`src/rtl/enc_home_speed_ctrl_if.sv`:
```
// rtl/enc_home_speed_ctrl_if.sv - encoder pulse inputs and position/speed outputs of the homing/speed sequencer
interface enc_home_speed_ctrl_if;
    logic        enc_step;
    logic        enc_dir;
    logic        enc_index;
    logic        cal_start;
    logic        spd_ready;
    logic [15:0] pos;
    logic        homed;
    logic [15:0] spd;
    logic        spd_valid;
    logic        spd_ovf;
    logic        idx_err;
    logic        fault;
    logic [1:0]  state;

    modport master (
        output enc_step, enc_dir, enc_index, cal_start, spd_ready,
        input  pos, homed, spd, spd_valid, spd_ovf, idx_err, fault, state
    );

    modport slave (
        input  enc_step, enc_dir, enc_index, cal_start, spd_ready,
        output pos, homed, spd, spd_valid, spd_ovf, idx_err, fault, state
    );
endinterface

```
`src/rtl/enc_home_speed_ctrl.sv`:
```
// rtl/enc_home_speed_ctrl.sv - homes encoder position on Z index, tracks wrapped position
// and emits one saturated signed speed sample per fixed window.
module enc_home_speed_ctrl #(
    parameter int ENCO_NUM     = 4000,
    parameter int SPD_PERIOD   = 20000,
    parameter int SEEK_TIMEOUT = 50000000
) (
    input  logic                 clk,
    input  logic                 rst_n,
    enc_home_speed_ctrl_if.slave bus
);
    localparam int WIN_W = $clog2(SPD_PERIOD + 1);
    localparam int TMO_W = $clog2(SEEK_TIMEOUT + 1);
    localparam logic [15:0]      POS_MAX  = 16'(ENCO_NUM - 1);
    localparam logic [WIN_W-1:0] WIN_LAST = WIN_W'(SPD_PERIOD - 1);
    localparam logic [TMO_W-1:0] TMO_LAST = TMO_W'(SEEK_TIMEOUT - 1);

    typedef enum logic [1:0] {IDLE = 2'd0, SEEK = 2'd1, RUN = 2'd2, FAULT = 2'd3} state_t;

    state_t             state_q;
    logic [15:0]        pos_q;
    logic               homed_q;
    logic [15:0]        spd_q;
    logic               spd_valid_q;
    logic               spd_ovf_q;
    logic               idx_err_q;
    logic               fault_q;
    logic [WIN_W-1:0]   win_q;
    logic [TMO_W-1:0]   tmo_q;
    logic signed [15:0] acc_q;

    logic [15:0]        pos_step;
    logic signed [15:0] acc_next;

    always_comb begin
        pos_step = pos_q;
        if (bus.enc_step) begin
            if (bus.enc_dir)
                pos_step = (pos_q == POS_MAX) ? 16'd0 : pos_q + 16'd1;
            else
                pos_step = (pos_q == 16'd0) ? POS_MAX : pos_q - 16'd1;
        end
    end

    // Accumulator saturates rather than wrapping so a runaway window reads as full-scale.
    always_comb begin
        acc_next = acc_q;
        if (bus.enc_step) begin
            if (bus.enc_dir) begin
                if (acc_q != 16'sh7fff) acc_next = acc_q + 16'sd1;
            end else begin
                if (acc_q != 16'sh8000) acc_next = acc_q - 16'sd1;
            end
        end
    end

    always_ff @(posedge clk or negedge rst_n) begin
        if (!rst_n) begin
            state_q     <= IDLE;
            pos_q       <= 16'd0;
            homed_q     <= 1'b0;
            spd_q       <= 16'd0;
            spd_valid_q <= 1'b0;
            spd_ovf_q   <= 1'b0;
            idx_err_q   <= 1'b0;
            fault_q     <= 1'b0;
            win_q       <= '0;
            tmo_q       <= '0;
            acc_q       <= 16'sd0;
        end else begin
            pos_q <= pos_step;
            if (spd_valid_q && bus.spd_ready) spd_valid_q <= 1'b0;

            if (bus.cal_start) begin
                state_q     <= SEEK;
                homed_q     <= 1'b0;
                fault_q     <= 1'b0;
                spd_valid_q <= 1'b0;
                spd_ovf_q   <= 1'b0;
                idx_err_q   <= 1'b0;
                win_q       <= '0;
                tmo_q       <= '0;
                acc_q       <= 16'sd0;
            end else begin
                case (state_q)
                    SEEK: begin
                        if (bus.enc_index) begin
                            pos_q   <= 16'd0;
                            homed_q <= 1'b1;
                            state_q <= RUN;
                        end else if (tmo_q == TMO_LAST) begin
                            fault_q <= 1'b1;
                            state_q <= FAULT;
                        end else begin
                            tmo_q <= tmo_q + TMO_W'(1);
                        end
                    end
                    RUN: begin
                        if (bus.enc_index && pos_step != 16'd0) begin
                            idx_err_q <= 1'b1;
                            pos_q     <= 16'd0;
                        end
                        // Terminal count publishes acc including this cycle's step.
                        if (win_q == WIN_LAST) begin
                            win_q       <= '0;
                            acc_q       <= 16'sd0;
                            spd_q       <= acc_next;
                            spd_valid_q <= 1'b1;
                            if (spd_valid_q && !bus.spd_ready) spd_ovf_q <= 1'b1;
                        end else begin
                            win_q <= win_q + WIN_W'(1);
                            acc_q <= acc_next;
                        end
                    end
                    default: spd_valid_q <= 1'b0;
                endcase
            end
        end
    end

    assign bus.pos       = pos_q;
    assign bus.homed     = homed_q;
    assign bus.spd       = spd_q;
    assign bus.spd_valid = spd_valid_q;
    assign bus.spd_ovf   = spd_ovf_q;
    assign bus.idx_err   = idx_err_q;
    assign bus.fault     = fault_q;
    assign bus.state     = state_q;
endmodule

```
`src/flat_wrapper.sv`:
```
// flat-port wrapper written by rule: the top's interface ports become plain ports
module enc_home_speed_ctrl_flat 
#(
    parameter int ENCO_NUM     = 4000,
    parameter int SPD_PERIOD   = 20000,
    parameter int SEEK_TIMEOUT = 50000000
)
  (clk, rst_n, bus_enc_step, bus_enc_dir, bus_enc_index, bus_cal_start, bus_spd_ready, bus_pos, bus_homed, bus_spd, bus_spd_valid, bus_spd_ovf, bus_idx_err, bus_fault, bus_state);
  enc_home_speed_ctrl_if bus_i ();
  input  logic clk;
  input  logic rst_n;
  input wire logic [$bits(bus_i.enc_step)-1:0] bus_enc_step;
  input wire logic [$bits(bus_i.enc_dir)-1:0] bus_enc_dir;
  input wire logic [$bits(bus_i.enc_index)-1:0] bus_enc_index;
  input wire logic [$bits(bus_i.cal_start)-1:0] bus_cal_start;
  input wire logic [$bits(bus_i.spd_ready)-1:0] bus_spd_ready;
  output wire logic [$bits(bus_i.pos)-1:0] bus_pos;
  output wire logic [$bits(bus_i.homed)-1:0] bus_homed;
  output wire logic [$bits(bus_i.spd)-1:0] bus_spd;
  output wire logic [$bits(bus_i.spd_valid)-1:0] bus_spd_valid;
  output wire logic [$bits(bus_i.spd_ovf)-1:0] bus_spd_ovf;
  output wire logic [$bits(bus_i.idx_err)-1:0] bus_idx_err;
  output wire logic [$bits(bus_i.fault)-1:0] bus_fault;
  output wire logic [$bits(bus_i.state)-1:0] bus_state;
  assign bus_i.enc_step = bus_enc_step;
  assign bus_i.enc_dir = bus_enc_dir;
  assign bus_i.enc_index = bus_enc_index;
  assign bus_i.cal_start = bus_cal_start;
  assign bus_i.spd_ready = bus_spd_ready;
  assign bus_pos = bus_i.pos;
  assign bus_homed = bus_i.homed;
  assign bus_spd = bus_i.spd;
  assign bus_spd_valid = bus_i.spd_valid;
  assign bus_spd_ovf = bus_i.spd_ovf;
  assign bus_idx_err = bus_i.idx_err;
  assign bus_fault = bus_i.fault;
  assign bus_state = bus_i.state;
  enc_home_speed_ctrl #(.ENCO_NUM(ENCO_NUM), .SPD_PERIOD(SPD_PERIOD), .SEEK_TIMEOUT(SEEK_TIMEOUT)) u_core (.clk(clk), .rst_n(rst_n), .bus(bus_i));
endmodule
```
`config.mk`:
```
export PLATFORM = ihp-sg13g2
export DESIGN_NAME = enc_home_speed_ctrl_flat
export DESIGN_NICKNAME = d
export VERILOG_FILES = /design/src/rtl/enc_home_speed_ctrl_if.sv /design/src/rtl/enc_home_speed_ctrl.sv /design/src/flat_wrapper.sv
export SDC_FILE = /design/constraint.sdc
export NUM_CORES = 1
export LEC_CHECK = 0
export BUFFER_PORTS_ARGS = -buffer_cell sg13g2_buf_2
export CORE_ASPECT_RATIO = 1.1
export CORE_MARGIN = 24
export CORE_UTILIZATION = 30
export CTS_CLUSTER_DIAMETER = 40
export CTS_CLUSTER_SIZE = 6
export DETAILED_ROUTE_END_ITERATION = 6
export SLEW_MARGIN = 15
export SYNTH_ARGS = -nofsm -noshare
export SYNTH_HDL_FRONTEND = slang
export SYNTH_SLANG_ARGS = --single-unit
```
`constraint.sdc`:
```
create_clock -name clk -period 2.1 [get_ports clk]
set_input_delay 0.105 -clock clk [delete_from_list [all_inputs] [get_ports clk]]
set_output_delay 0.105 -clock clk [all_outputs]
set_load 0.01 [all_outputs]
```
---- Word level (Yosys, flattened, before mapping) ----
Index checks and enable logic that the tools add are counted.
storage, ports and cells
  bits of input ports ..................... 7
  register bits ........................... 96
cells by class
  reductions and logical operators ........ 21
  eq/ne operators ......................... 9
  multiplexer cells ....................... 44
  bitwise operators ....................... 1
  add/sub/neg operators ................... 6
operators with widths
  operator                                                               count
  16-bit two-way mux                                                     14
  26-bit two-way mux                                                     4
  15-bit two-way mux                                                     3
  16-bit inequality test (second input constant)                         2
  16-bit one-hot mux with 2 select lines                                 1
  26-bit by 1-bit adder with 26-bit output (second input constant)       1
  26-bit == test (second input constant)                                 1
  1-bit two-way mux                                                      17
  16-bit by 1-bit adder with 16-bit output (second input constant)       1
  16-bit by 2-bit adder with 16-bit output (second input constant)       1
  16-bit by 12-bit == test with 1-bit output (second input constant)     1
  16-bit logical NOT                                                     1
  16-bit nonzero test                                                    1
  16-bit by 1-bit subtractor with 16-bit output (second input constant)  1
  16-bit by 2-bit subtractor with 16-bit output (second input constant)  1
  15-bit by 1-bit adder with 15-bit output (second input constant)       1
  15-bit == test (second input constant)                                 1
  2-bit nonzero test                                                     7
  3-bit AND reduction                                                    4
  2-bit two-way mux                                                      4
  2-bit AND reduction                                                    3
  1-bit logical AND                                                      3
  3-bit nonzero test                                                     1
  2-bit by 1-bit == test with 1-bit output (second input constant)       1
  other kinds (6)                                                        6

---- Logic depth before layout (Yosys ltp) ----
Gate-level depths: netlist of the first run.
  depth in word-level cells ............... 9
  gate-level depth with buffers ........... 11
  depth with buffers taken out ............ 8

---- Worst setup path before layout of the first run ----
Ideal clock, no wire load.
  path kind ............................... register -> register
  start ................................... reg u_core.tmo_q[2]
  end ..................................... reg u_core.tmo_q[23]
  library setup time ...................... 122 ps
  data required time ...................... 1978 ps
  cell stages (with the launch flop) ...... 11
  slack ................................... 437 ps
  arrival ................................. 1541 ps
  cell sequence ........................... dfrbpq_1 > and4_1 > and4_1 > buf_8 > nand4_1 > or4_1 > buf_4 > nor4_2 > nand4_1 > xor2_1 > nor2_1
on the way
  longest elaborated chain between the ends .. 5
  elaborated cells on any way between the ends .. 8
  those cells by class .................... 1 x add/sub; 2 x eq/ne; 4 x mux; 1 x reduce/logical
ends and longest elaborated chain
  element                                   RTL line                   source
  start: declaration                        enc_home_speed_ctrl.sv:29  logic [TMO_W-1:0] tmo_q;
  start signal: assignment                  enc_home_speed_ctrl.sv:95  tmo_q <= tmo_q + TMO_W'(1);
  26-bit by 1-bit adder with 26-bit output  enc_home_speed_ctrl.sv:95
  26-bit two-way mux                        enc_home_speed_ctrl.sv:91  end else if (tmo_q == TMO_LAST) begin
  26-bit two-way mux                        enc_home_speed_ctrl.sv:87  if (bus.enc_index) begin
  26-bit two-way mux                        enc_home_speed_ctrl.sv:85  case (state_q)
  26-bit two-way mux                        enc_home_speed_ctrl.sv:74  if (bus.cal_start) begin
Parallel ways exist; a longest one is shown, timed or not. The select of a mux whose other input is x is not followed.
A chain may end at the register's enable or synchronous reset.

---- Final worst setup path of the first run ----
  start ................................... reg u_core.pos_q[4], in the netlist u_core.bus.pos[4]
  end ..................................... reg u_core.pos_q[0], in the netlist u_core.bus.pos[0]
on the way
  longest elaborated chain between the ends .. 9
  elaborated cells on any way between the ends .. 14
  those cells by class .................... 2 x add/sub; 1 x eq/ne; 8 x mux; 3 x reduce/logical
ends and longest elaborated chain
  element                                                                RTL line                                              source
  start: declaration                                                     enc_home_speed_ctrl.sv:21                             logic [15:0] pos_q;
  start signal: assignment                                               enc_home_speed_ctrl.sv:71                             pos_q <= pos_step;
  16-bit by 1-bit subtractor with 16-bit output (tied with other cells)  enc_home_speed_ctrl.sv:41                             pos_step = (pos_q == 16'd0) ? POS_MAX : pos_q - 16'd1;
  16-bit two-way mux (on tied branches)                                  enc_home_speed_ctrl.sv:41, enc_home_speed_ctrl.sv:39
  16-bit two-way mux                                                     enc_home_speed_ctrl.sv:38                             if (bus.enc_dir)
  16-bit two-way mux (*)                                                 enc_home_speed_ctrl.sv:37                             if (bus.enc_step) begin
  16-bit nonzero test                                                    enc_home_speed_ctrl.sv:99                             if (bus.enc_index && pos_step != 16'd0) begin
  1-bit logical AND                                                      enc_home_speed_ctrl.sv:99
  16-bit two-way mux                                                     enc_home_speed_ctrl.sv:99
  16-bit one-hot mux with 2 select lines                                 enc_home_speed_ctrl.sv:85
  16-bit two-way mux (*)                                                 enc_home_speed_ctrl.sv:74
Every way passes the cells marked *; elsewhere a longest branch is shown, timed or not.

==> metrics.txt, run 1 <==
status complete, but fails checks; violated checks max-fanout violations; Core ar. ~0.036 sq mm; GPL Wtd Cong ~0.47; Final Hold Violating Endpoints 0; Final setup viols 0; Port Buf Inserts 45; clock power share between 30% and 40%; Register Area about 0.0047 sq mm; MaxCap Viol Count 0; Initial DRT Pass Iterations 4; CP Capture Type flop; TAP cells 0; Starting DRT DRC Count 337; die area 0.0570 sq mm; Hold Crit Class input pin to flop; multi-input combinational cell area ~0.0054 sq mm; Metal4 wire len 1.11 mm; Worst-Margin Slew roughly 460 ps; share of cells above drive strength 1 under 10%; post-synthesis cell type count 33; cell row count 52; wire length on Metal3 9.74 mm; clk slew on worst S/H paths around 30 ps; Highest Clock Rate around 500 MHz; Seq cells post-synth 96; Ys Warns 1; Chip Height approximately 250 um; vias per cell a little under 7; top area cells in the synthesized netlist dfrbpq_1 43%, nor2_1 6.7%, nand2_1 4.9%, o21ai_1 4.9%, xor2_1 3.2%; Nets about 820; PD cells 423 mW/mm^2; Lkg Pwr around 1500 nW; # fillers 2309; Crit Path Category flop to flop; Slew Limit Fails 0; final setup TNS 0 ps; CTS Sinks 96; routed wire length roughly 22 mm; cell accounting for the most synthesized area dfrbpq_1; synthesized instance count roughly 740; Placement Setup Slack 143 ps; Worst Setup Start Kind flop; Vias approximately 5.5k; final core utilization between 30% and 40%; vias in the first global route around 5.5k; Root Driver buf_8; total CTS buffers 17; Max rail drop VDD about 12 mV; max-fanout violation count 1; crit path DAT between 2000 and 2500 ps; # IOs 46; Pint around 0.004 W; worst-skew pair later-pin latency between 300 and 400 ps; Syn Nets about 740; Area Growth Syn to Fin 10.8%; Slew Limit Headroom 81.8%; synthesized area 0.0109 sq mm; first-pass GRT wire length 35.6 mm; Metal2 wire length between 10 and 15 mm; HPWL Detailed approximately 18 mm; Post-route DRC 0; Required @ worst endpoint between 2000 and 2500 ps; Crit Path Max Fanout 7; fin crit share a little over nine tenths; worst clock skew 14.5 ps; Final ANT Viol Nets 0; fin worst setup slack around 94 ps; Max Root-Sink Buffers 2; top-area cell type share of the netlist area between 40 and 50%; sw frac 21.6%; pin count of the biggest net entering global routing 17; total grt overflow 0; Flop pwr share 52.3%; syn_area_per_cell around 15 sq um; H-tree levels 4; CTS tree done; drt wl/cell roughly 27 um; n_diodes 0; post-synthesis sequential area ratio 43.1%; Initial Utilization 30.6%; fin crit period around 2000 ps; Logic pwr share between 10 and 15%; DIE WIDTH between 200 and 250 um; switching pwr about 0.0011 W; RSZ-0062 raised after global routing no; GRT Total Usage between 5 and 6%; top_reg_cell synth dfrbpq_1; initial antenna violation count 0
Yosys cell counts (3+ instances only):
| cell type | number |
|---|---|
| a221oi_1 | 18 |
| or4_1 | 8 |
| nor2b_1 | 5 |
| nand3b_1 | 3 |
| nor3_1 | 30 |
| and3_1 | 13 |
| xnor2_1 | 18 |
| inv_1 | 35 |
| and2_1 | 18 |
| buf_8 | 3 |
| nand4_1 | 19 |
| or2_1 | 3 |
| buf_2 | 11 |
| nor4_1 | 16 |
| buf_4 | 6 |
| mux2_1 | 8 |
| and4_1 | 9 |
| nand2_1 | 74 |
| dfrbpq_1 | 96 |
| nor2_1 | 100 |
| nor4_2 | 9 |
| a22oi_1 | 18 |
| a21oi_1 | 30 |
| nand2b_1 | 14 |
| xor2_1 | 24 |
| buf_1 | 43 |
| o21ai_1 | 59 |
| nand3_1 | 25 |
| a21o_1 | 15 |
power by group through the flow:
stage | clock, W | sequential, W | combinational [W]
floorplan | 0 | 0.00268 | 0.000503
global placement | 0 | 0.00269 | 0.000759
detailed placement | 0 | 0.00270 | 0.000749
CTS | 0.00172 | 0.00267 | 0.000756
global route | 0.00178 | 0.00269 | 0.000837
finish | 0.00169 | 0.00268 | 0.000750
per-layer routing:
| metal | part of all wire [%] | vias to the layer above | track usage, % |
|---|---|---|---|
| Metal3 | 44 | 164 | 8.53 |
| Metal1 | - | 2790 | - |
| Metal2 | 51 | 2553 | 13.0 |
| Metal5 | 0.076 | - | 0 |
| Metal4 | 5.0 | 2 | 0.358 |
critical path, stage by stage (launching register included):
cell and delay, ps:
dfrbpq_1 230, nand3_1 300, nor3_1 320, a221oi_1 160, nor4_1 170, a221oi_1 100
nor4_2 200, a21oi_2 170, buf_1 130, nor3_2 90
flip-flops by register name, indices dropped and copies added, names as in the netlist, 2 cells and up:
| register | count |
|---|---|
| u_core.bus.state | 2 |
| u_core.acc_q | 16 |
| u_core.win_q | 15 |
| u_core.bus.spd | 16 |
| u_core.tmo_q | 26 |
| u_core.bus.pos | 16 |
cell families (layout without fill, tap and decap cells):
family	after synthesis	count (layout)	synth area share, %
muxes	8	8	1.33
DFF	96	96	43.1
xor gates and xnor gates	42	42	5.59
buffers and inverters	98	177	6.97
AOI/OAI and AO/OA	142	142	13.6
and+or+nand+nor	350	350	29.4
worst paths after layout:
kind	startpoint	slack, ps	cells past startpoint	endpoint
min in group asynchronous	rst_n	190	2	u_core.win_q[9]
min reg2reg	u_core.bus.spd_ovf	280	2	u_core.bus.spd_ovf
max reg2reg	u_core.bus.pos[4]	90	9	u_core.bus.pos[0]
max	u_core.bus.pos[4]	90	9	u_core.bus.pos[0]
max in group asynchronous	rst_n	1410	4	u_core.bus.spd[8]
min	bus_spd_ready	20	3	u_core.bus.spd_valid
placed cells by master (no fill, tap or decap), types with 19 or more instances in the layout:
cell type	Yosys	final
nand2_1	74	74
o21ai_1	59	59
nor2_1	100	100
buf_2	11	46
xor2_1	24	24
dfrbpq_1	96	96
a21oi_1	30	30
buf_1	43	78
nor3_1	30	30
nand3_1	25	25
inv_1	35	35
nand4_1	19	19
stage by stage:
stage | instance area (sq um) | power, W | instances | hold WS, ps
after floorplan | 10900 | 0.00318 | 736 | 202
after global placement | 11300 | 0.00345 | 795 | 272
after detailed placement | 11300 | 0.00344 | 795 | 276
after CTS | 12100 | 0.00515 | 813 | 3.49
after global routing | 12100 | 0.00531 | 815 | 16.3
final | 12100 | 0.00511 | 815 | 24.4
area by class of cell:
class / instances / area share (%)
repair buffers: 125 / 8.27
multi-input cells: 542 / 45.1
clock buffers: 17 / 6.20
flip-flops and latches: 96 / 38.9
inverters: 35 / 1.58
repair_timing:
item / in CTS / in global routing
gates resized for setup: 0 / 0
endpoints found under the hold margin: 5 / 0
endpoints found under the setup margin: 0 / 3
setup buffers: 0 / 2
hold buffers: 1 / 0
Power figures use the tool's default switching activity.
==> inputs of run 2 (changes only) <==
- CELL_PAD_IN_SITES_DETAIL_PLACEMENT: not set -> 1
- CELL_PAD_IN_SITES_GLOBAL_PLACEMENT: not set -> 2
- PLACE_DENSITY_LB_ADDON: not set -> 0.1
==> run 2 against run 1 <==
Compared with the run above:
- the flow still finishes with violations (max-fanout violations)
- non-clock buffer count up 4
- sequential share of layout area shrank 0.12 points
- total power up 0.67%
- setup slack improved by 5.9 ps
- clock power hardly changed
- sequential power barely moved
- flip-flop and latch count unchanged
- cell count up 0.49%
- via count down 0.45%
- critical path type unchanged
- critical endpoint unchanged
==> metrics.txt, run 2 (same netlist as run 1, synthesis figures left out) <==
sw frac 22.2% (+0.57 points); RSZ-0062 raised after global routing no; Register Area 0.00470 sq mm (unchanged); total grt overflow 0 (unchanged); die area 0.0570 sq mm (unchanged); Required @ worst endpoint 2270 ps (about the same); Slew Limit Fails 0 (unchanged); # fillers 2586 (+12%); fin worst setup slack 99.8 ps (+5.86 ps); final setup TNS 0 ps (unchanged); Largest stage delay, worst path 310 ps (about the same); most common cell after layout, fill and taps aside nor2_1; Worst-Margin Slew 364 ps (-92.7 ps); clk slew on worst S/H paths 30 ps (about the same); CTS Sinks 96 (unchanged); vias in the first global route 5826 (+6.0%); max-fanout violation count 1 (unchanged); HPWL Detailed 20.3 mm (+16%); Chip Height 248 um (unchanged); Tot Pwr 0.00515 W (+0.67%); worst-skew pair later-pin latency 300 ps (about the same); Highest Clock Rate 500 MHz (+0.29%); share of cells above drive strength 1 9.65% (+0.20 points); Hold Crit Class input pin to async pin; switching pwr 0.00114 W (+3.3%); H-tree levels 4 (unchanged); Final Instance Area 0.0121 sq mm (+0.32%); hold_ws 28.8 ps (+4.47 ps); Crit Path Category flop to flop; wire length on Metal3 11.3 mm (+16%); number of flip-flops in the largest register 26 (unchanged); total CTS buffers 17 (unchanged); Placement Setup Slack 140 ps (-3.31 ps); Critical Path Most Common Cell nor4_2; MaxCap Viol Count 0 (unchanged); Final ANT Viol Nets 0 (unchanged); CP Capture Type flop; first-pass GRT wire length 39.7 mm (+11%); CP max stage cell nor4_2; CTS tree done; Flop pwr share 52.0% (-0.3 points); # IOs 46 (unchanged); clock power share 33.2% (+0.2 points); TAP cells 0 (unchanged); pin count of the biggest net entering global routing 17 (unchanged); Post-route DRC 0 (unchanged); Max rail drop VDD 4.51 mV (-61%); drt wl/cell 31.4 um (+14%); Largest Register u_core.tmo_q; Vias 5484 (-0.45%); violated checks max-fanout violations; Metal2 wire length 14.0 mm (+22%); Pint 0.00401 W (about the same); Logic pwr share 14.8% (about the same); most frequent cells in the layout 100 x nor2_1, 96 x dfrbpq_1, 80 x buf_1, 74 x nand2_1, 59 x o21ai_1; Core ar. 0.0357 sq mm (unchanged); placed instance area 0.0113 sq mm (+0.27%); routed wire length 25.7 mm (+15%); Nets 828 (+0.49%); cell row count 52 (unchanged); Final Hold Violating Endpoints 0 (unchanged); fin crit share 95.2% (-0.28 points); GPL Wtd Cong 0.470 (-1.1%); crit path DAT 2170 ps (about the same); multi-input combinational cell area 0.00545 sq mm (unchanged); Lkg Pwr 1450 nW (-5.0%); Root Driver buf_8; Crit Path Max Fanout 8 (+1); crit path cell chain nand3_1 -> nor4_2 -> nor4_1 -> a221oi_1 -> nand4_1 -> nor4_2 -> a21oi_2 -> buf_1 -> nor3_2; Final setup viols 0 (unchanged); Area Growth Syn to Fin 11.2%; Post-CTS Resized 0 (unchanged); PD cells 425 mW/mm^2 (+0.36%); vias per cell 6.70 (-0.94%); Slew Limit Headroom 85.5% (+3.7 points); n_diodes 0 (unchanged); Starting DRT DRC Count 220 (-35%); Metal4 wire len 357 um (-68%); GRT Total Usage 6.03% (+0.68 points); Initial Utilization 30.6% (unchanged); fin crit period 2000 ps (-5.86 ps); initial antenna violation count 0 (unchanged); Port Buf Inserts 45 (unchanged); status complete, but fails checks; Max Root-Sink Buffers 2 (unchanged); DIE WIDTH 230 um (unchanged); worst clock skew 5.85 ps (-8.61 ps); Worst Setup Start Kind flop; Initial DRT Pass Iterations 4 (unchanged)
==> run 2: what timing repair did <==
action / 4_1_cts / 5_1_grt
setup buffers: 0 / 2
setup endpoints to repair: 0 / 7
endpoints found under the hold margin: 5 / 0
hold buffers: 1 / 0
==> run 2: critical path, delay by kind of cell (launching register included) <==
family,cells,cell delay (ps)
DFF,1,260
buffers and inverters,1,160
and+or+nand+nor,6,1200
AOI/OAI and AO/OA,2,250
==> run 2: power by group through the flow <==
stage          clock network [W]  registers [W]  logic [W]
6_report                 0.00171        0.00268   0.000763
5_1_grt                  0.00181        0.00269   0.000841
4_1_cts                  0.00175        0.00268   0.000767
3_5_place_dp                   0        0.00270   0.000759
3_3_place_gp                   0        0.00269   0.000765
2_1_floorplan                  0        0.00268   0.000503
==> run 2: path summary, 6_finish.rpt <==
check | to | depth (start not counted) | from | slack, ps
max | u_core.bus.pos[0] | 9 | u_core.bus.pos[9] | 100
max reg2reg | u_core.bus.pos[0] | 9 | u_core.bus.pos[9] | 100
min in group clk | u_core.bus.spd_valid | 3 | bus_spd_ready | 30
min reg2reg | u_core.bus.spd_ovf | 2 | u_core.bus.spd_ovf | 280
min | u_core.tmo_q[24] | 1 | rst_n | 30
max in group asynchronous | u_core.bus.spd_valid | 4 | rst_n | 1360
==> run 2: layer usage <==
metal,share of wire (%),vias to the layer above,GRT usage (%)
Metal2,55,2622,15.2
Metal1,-,2798,-
Metal5,0,-,0
Metal3,44,64,9.48
Metal4,1.4,0,0
==> run 2: layout make-up <==
cell class                 instances  area share, %
sequential                        96           38.8
multi-input combinational        542           44.9
inverter                          35           1.57
clock buffer                      17           6.18
timing repair buffer             129           8.56
==> run 2: stage by stage <==
stage	std cells	util [%]
after global routing	819	34.0
after global placement	799	31.8
after detailed placement	799	31.8
after floorplan	736	-
final	819	34.0
after CTS	817	33.9
==> inputs of run 3 (changes only) <==
- CORE_MARGIN: 24 -> 30
==> run 3 against run 2 <==
Compared with the run above:
- the flow still finishes with violations (max-fanout violations)
- first-iteration DRC count up 15%
- register-to-register slack better by 20 ps
- maximum frequency up 1.1%
- clock skew down 1.9 ps
- setup slack better by 22 ps
- utilization up 0.27 points
- die area up 10%
- critical path type unchanged
- critical endpoint unchanged
- highest routed layer unchanged
==> metrics.txt, run 3 (same netlist as run 1, synthesis figures left out) <==
status complete, but fails checks; violated checks max-fanout violations; Post-route DRC 0 (unchanged); Final Hold Violating Endpoints 0 (unchanged); Layout Cells excl Fill 827 (+0.98%); drt wl/cell 32.3 um (+2.7%); Hold Startpoint bus_spd_ready; # fillers 2569 (-0.66%); Area Growth Syn to Fin 12.1%; Max rail drop VDD 7.47 mV (+65%); Required @ worst endpoint 2270 ps (about the same); CP Capture Type flop; routed wire length 26.7 mm (+3.7%); R2R Path End u_core.bus.pos[0]; pin count of the biggest net entering global routing 17 (unchanged); multi-input combinational cell area 0.00547 sq mm (+0.47%); worst clock skew 3.98 ps (-1.87 ps); total CTS buffers 17 (unchanged); Buf+Inv Stages, Crit Path 2 (+1); Lkg Pwr 1450 nW (-0.15%); worst-skew pair later-pin latency 300 ps (about the same); reg2reg start u_core.bus.pos[12]; hold path endpoint u_core.bus.spd_valid; Final Instance Area 0.0122 sq mm (+0.81%); Placement Setup Slack 72.9 ps (-67.2 ps); Vias 5519 (+0.64%); # IOs 46 (unchanged); H-tree levels 4 (unchanged); Chip Height 260 um (+4.8%); placed instance area 0.0113 sq mm (about the same); initial antenna violation count 0 (unchanged); Max Root-Sink Buffers 2 (unchanged); PD cells 423 mW/mm^2 (-0.30%); Root Driver buf_8; Largest Register u_core.tmo_q; MaxCap Viol Count 0 (unchanged); max-fanout violation count 1 (unchanged); GPL Wtd Cong 0.490 (+4.3%); Worst Setup Start Kind flop; Worst R2R Path Depth 9 (unchanged); Highest Clock Rate 506 MHz (+1.1%); Worst-Margin Slew 375 ps (+11.4 ps); HPWL Detailed 20.9 mm (+2.9%); Crit path max-delay family simple AND/OR/NAND/NOR gates; r2r setup slk 120 ps (+20 ps); Final ANT Viol Nets 0 (unchanged); vias per cell 6.67 (-0.34%); Final setup viols 0 (unchanged); Crit Path Max Fanout 7 (-1); die area 0.0629 sq mm (+10%); Crit Path Category flop to flop; Starting DRT DRC Count 253 (+15%); clk slew on worst S/H paths 30 ps (about the same); crit path DAT 2150 ps (-20 ps); fin crit period 1980 ps (-22.2 ps); CP max stage cell or4_1; Hold Crit Class input pin to flop; RSZ-0062 raised after global routing yes; CTS tree done; most frequent cells in the layout 99 x nor2_1, 96 x dfrbpq_1, 83 x buf_1, 73 x nand2_1, 59 x o21ai_1; Largest stage delay, worst path 290 ps (-20 ps); number of flip-flops in the largest register 26 (unchanged); fin worst setup slack 122 ps (+22.2 ps); hold path depth 3; n_diodes 0 (unchanged); Slew Limit Fails 0 (unchanged); TAP cells 0 (unchanged); most common cell after layout, fill and taps aside nor2_1; cell row count 52 (unchanged); GRT Total Usage 5.62% (-0.41 points); fin crit share 94.2% (-1.1 points); Nets 836 (+0.97%); crit path cell chain or4_1 -> buf_4 -> or4_1 -> a221oi_1 -> nand4_1 -> nor4_2 -> a21oi_2 -> buf_1 -> nor3_2; DIE WIDTH 242 um (+5.2%); Slew Limit Headroom 85.0% (-0.46 points); share of cells above drive strength 1 10.6% (+0.99 points); final core utilization 34.3% (+0.27 points); Initial Utilization 30.6% (unchanged); placed insts 798 (-0.13%); final setup TNS 0 ps (unchanged); total grt overflow 0 (unchanged); CTS Sinks 96 (unchanged); first-pass GRT wire length 41.1 mm (+3.6%); Initial DRT Pass Iterations 6 (+2); Critical Path Most Common Cell or4_1; Core ar. 0.0357 sq mm (unchanged); vias in the first global route 5930 (+1.8%); Register Area 0.00470 sq mm (unchanged); Port Buf Inserts 45 (unchanged)
[run 3: changes by cell type in the layout (fill, tap and decap cells not counted)]
cell,previous run,this run
buf_2,47,51
buf_1,80,83
buf_4,1,2
nand2_1,74,73
nand2_2,1,2
nor2_1,100,99
nor2_2,0,1
nor3_1,30,29
nor3_2,2,3
nor4_1,16,15
nor4_2,9,10
[run 3: area by class of cell]
class                   count  share of cell area, %
clock buffers              17                   6.13
inverters                  35                   1.56
flip-flops and latches     96                   38.5
multi-input cells         542                   44.8
repair buffers            137                   9.08
[run 3: worst min-delay path: stages]
cell and delay (ps):
buf_2 50, nand2b_1 80, a221oi_1 70
[run 3: where the power goes]
part	total (W)	internal [W]	switching [W]
Sequential	0.00270	0.00260	0.0000949
Clock	0.00172	0.00114	0.000575
Combinational	0.000762	0.000271	0.000491
Total	0.00517	0.00401	0.00116
[run 3: worst max path at each step]
stage	from	end	slack [ps]	depth (start not counted)
6_report	u_core.bus.pos[12]	u_core.bus.pos[0]	120	9
5_1_grt	u_core.bus.pos[2]	u_core.bus.pos[0]	-0.8	10
4_1_cts	u_core.bus.pos[12]	u_core.bus.pos[0]	40	9
3_5_place_dp	u_core.bus.pos[12]	u_core.bus.pos[0]	70	9
3_3_place_gp	u_core.bus.pos[2]	u_core.bus.pos[0]	140	9
2_1_floorplan	u_core.tmo_q[2]	u_core.tmo_q[23]	440	10
[run 3: layer usage]
layer	global-route usage (%)	vias up	routed length [um]
Metal1	-	2813	-
Metal2	14.0	2605	14700
Metal3	8.91	101	11600
Metal4	0.0544	0	445
Metal5	0	-	0
[run 3: repair_timing]
item,in CTS,in global routing
setup buffers,0,11
endpoints found under the hold margin,5,0
hold buffers,1,0
gates resized for setup,0,4
endpoints found under the setup margin,0,9
[run 3: through the flow]
step	hold WS (ps)	power, W
2_1_floorplan	202	0.00318
3_3_place_gp	271	0.00347
3_5_place_dp	276	0.00347
4_1_cts	14.5	0.00522
6_report	39.4	0.00517
5_1_grt	22.7	0.00540
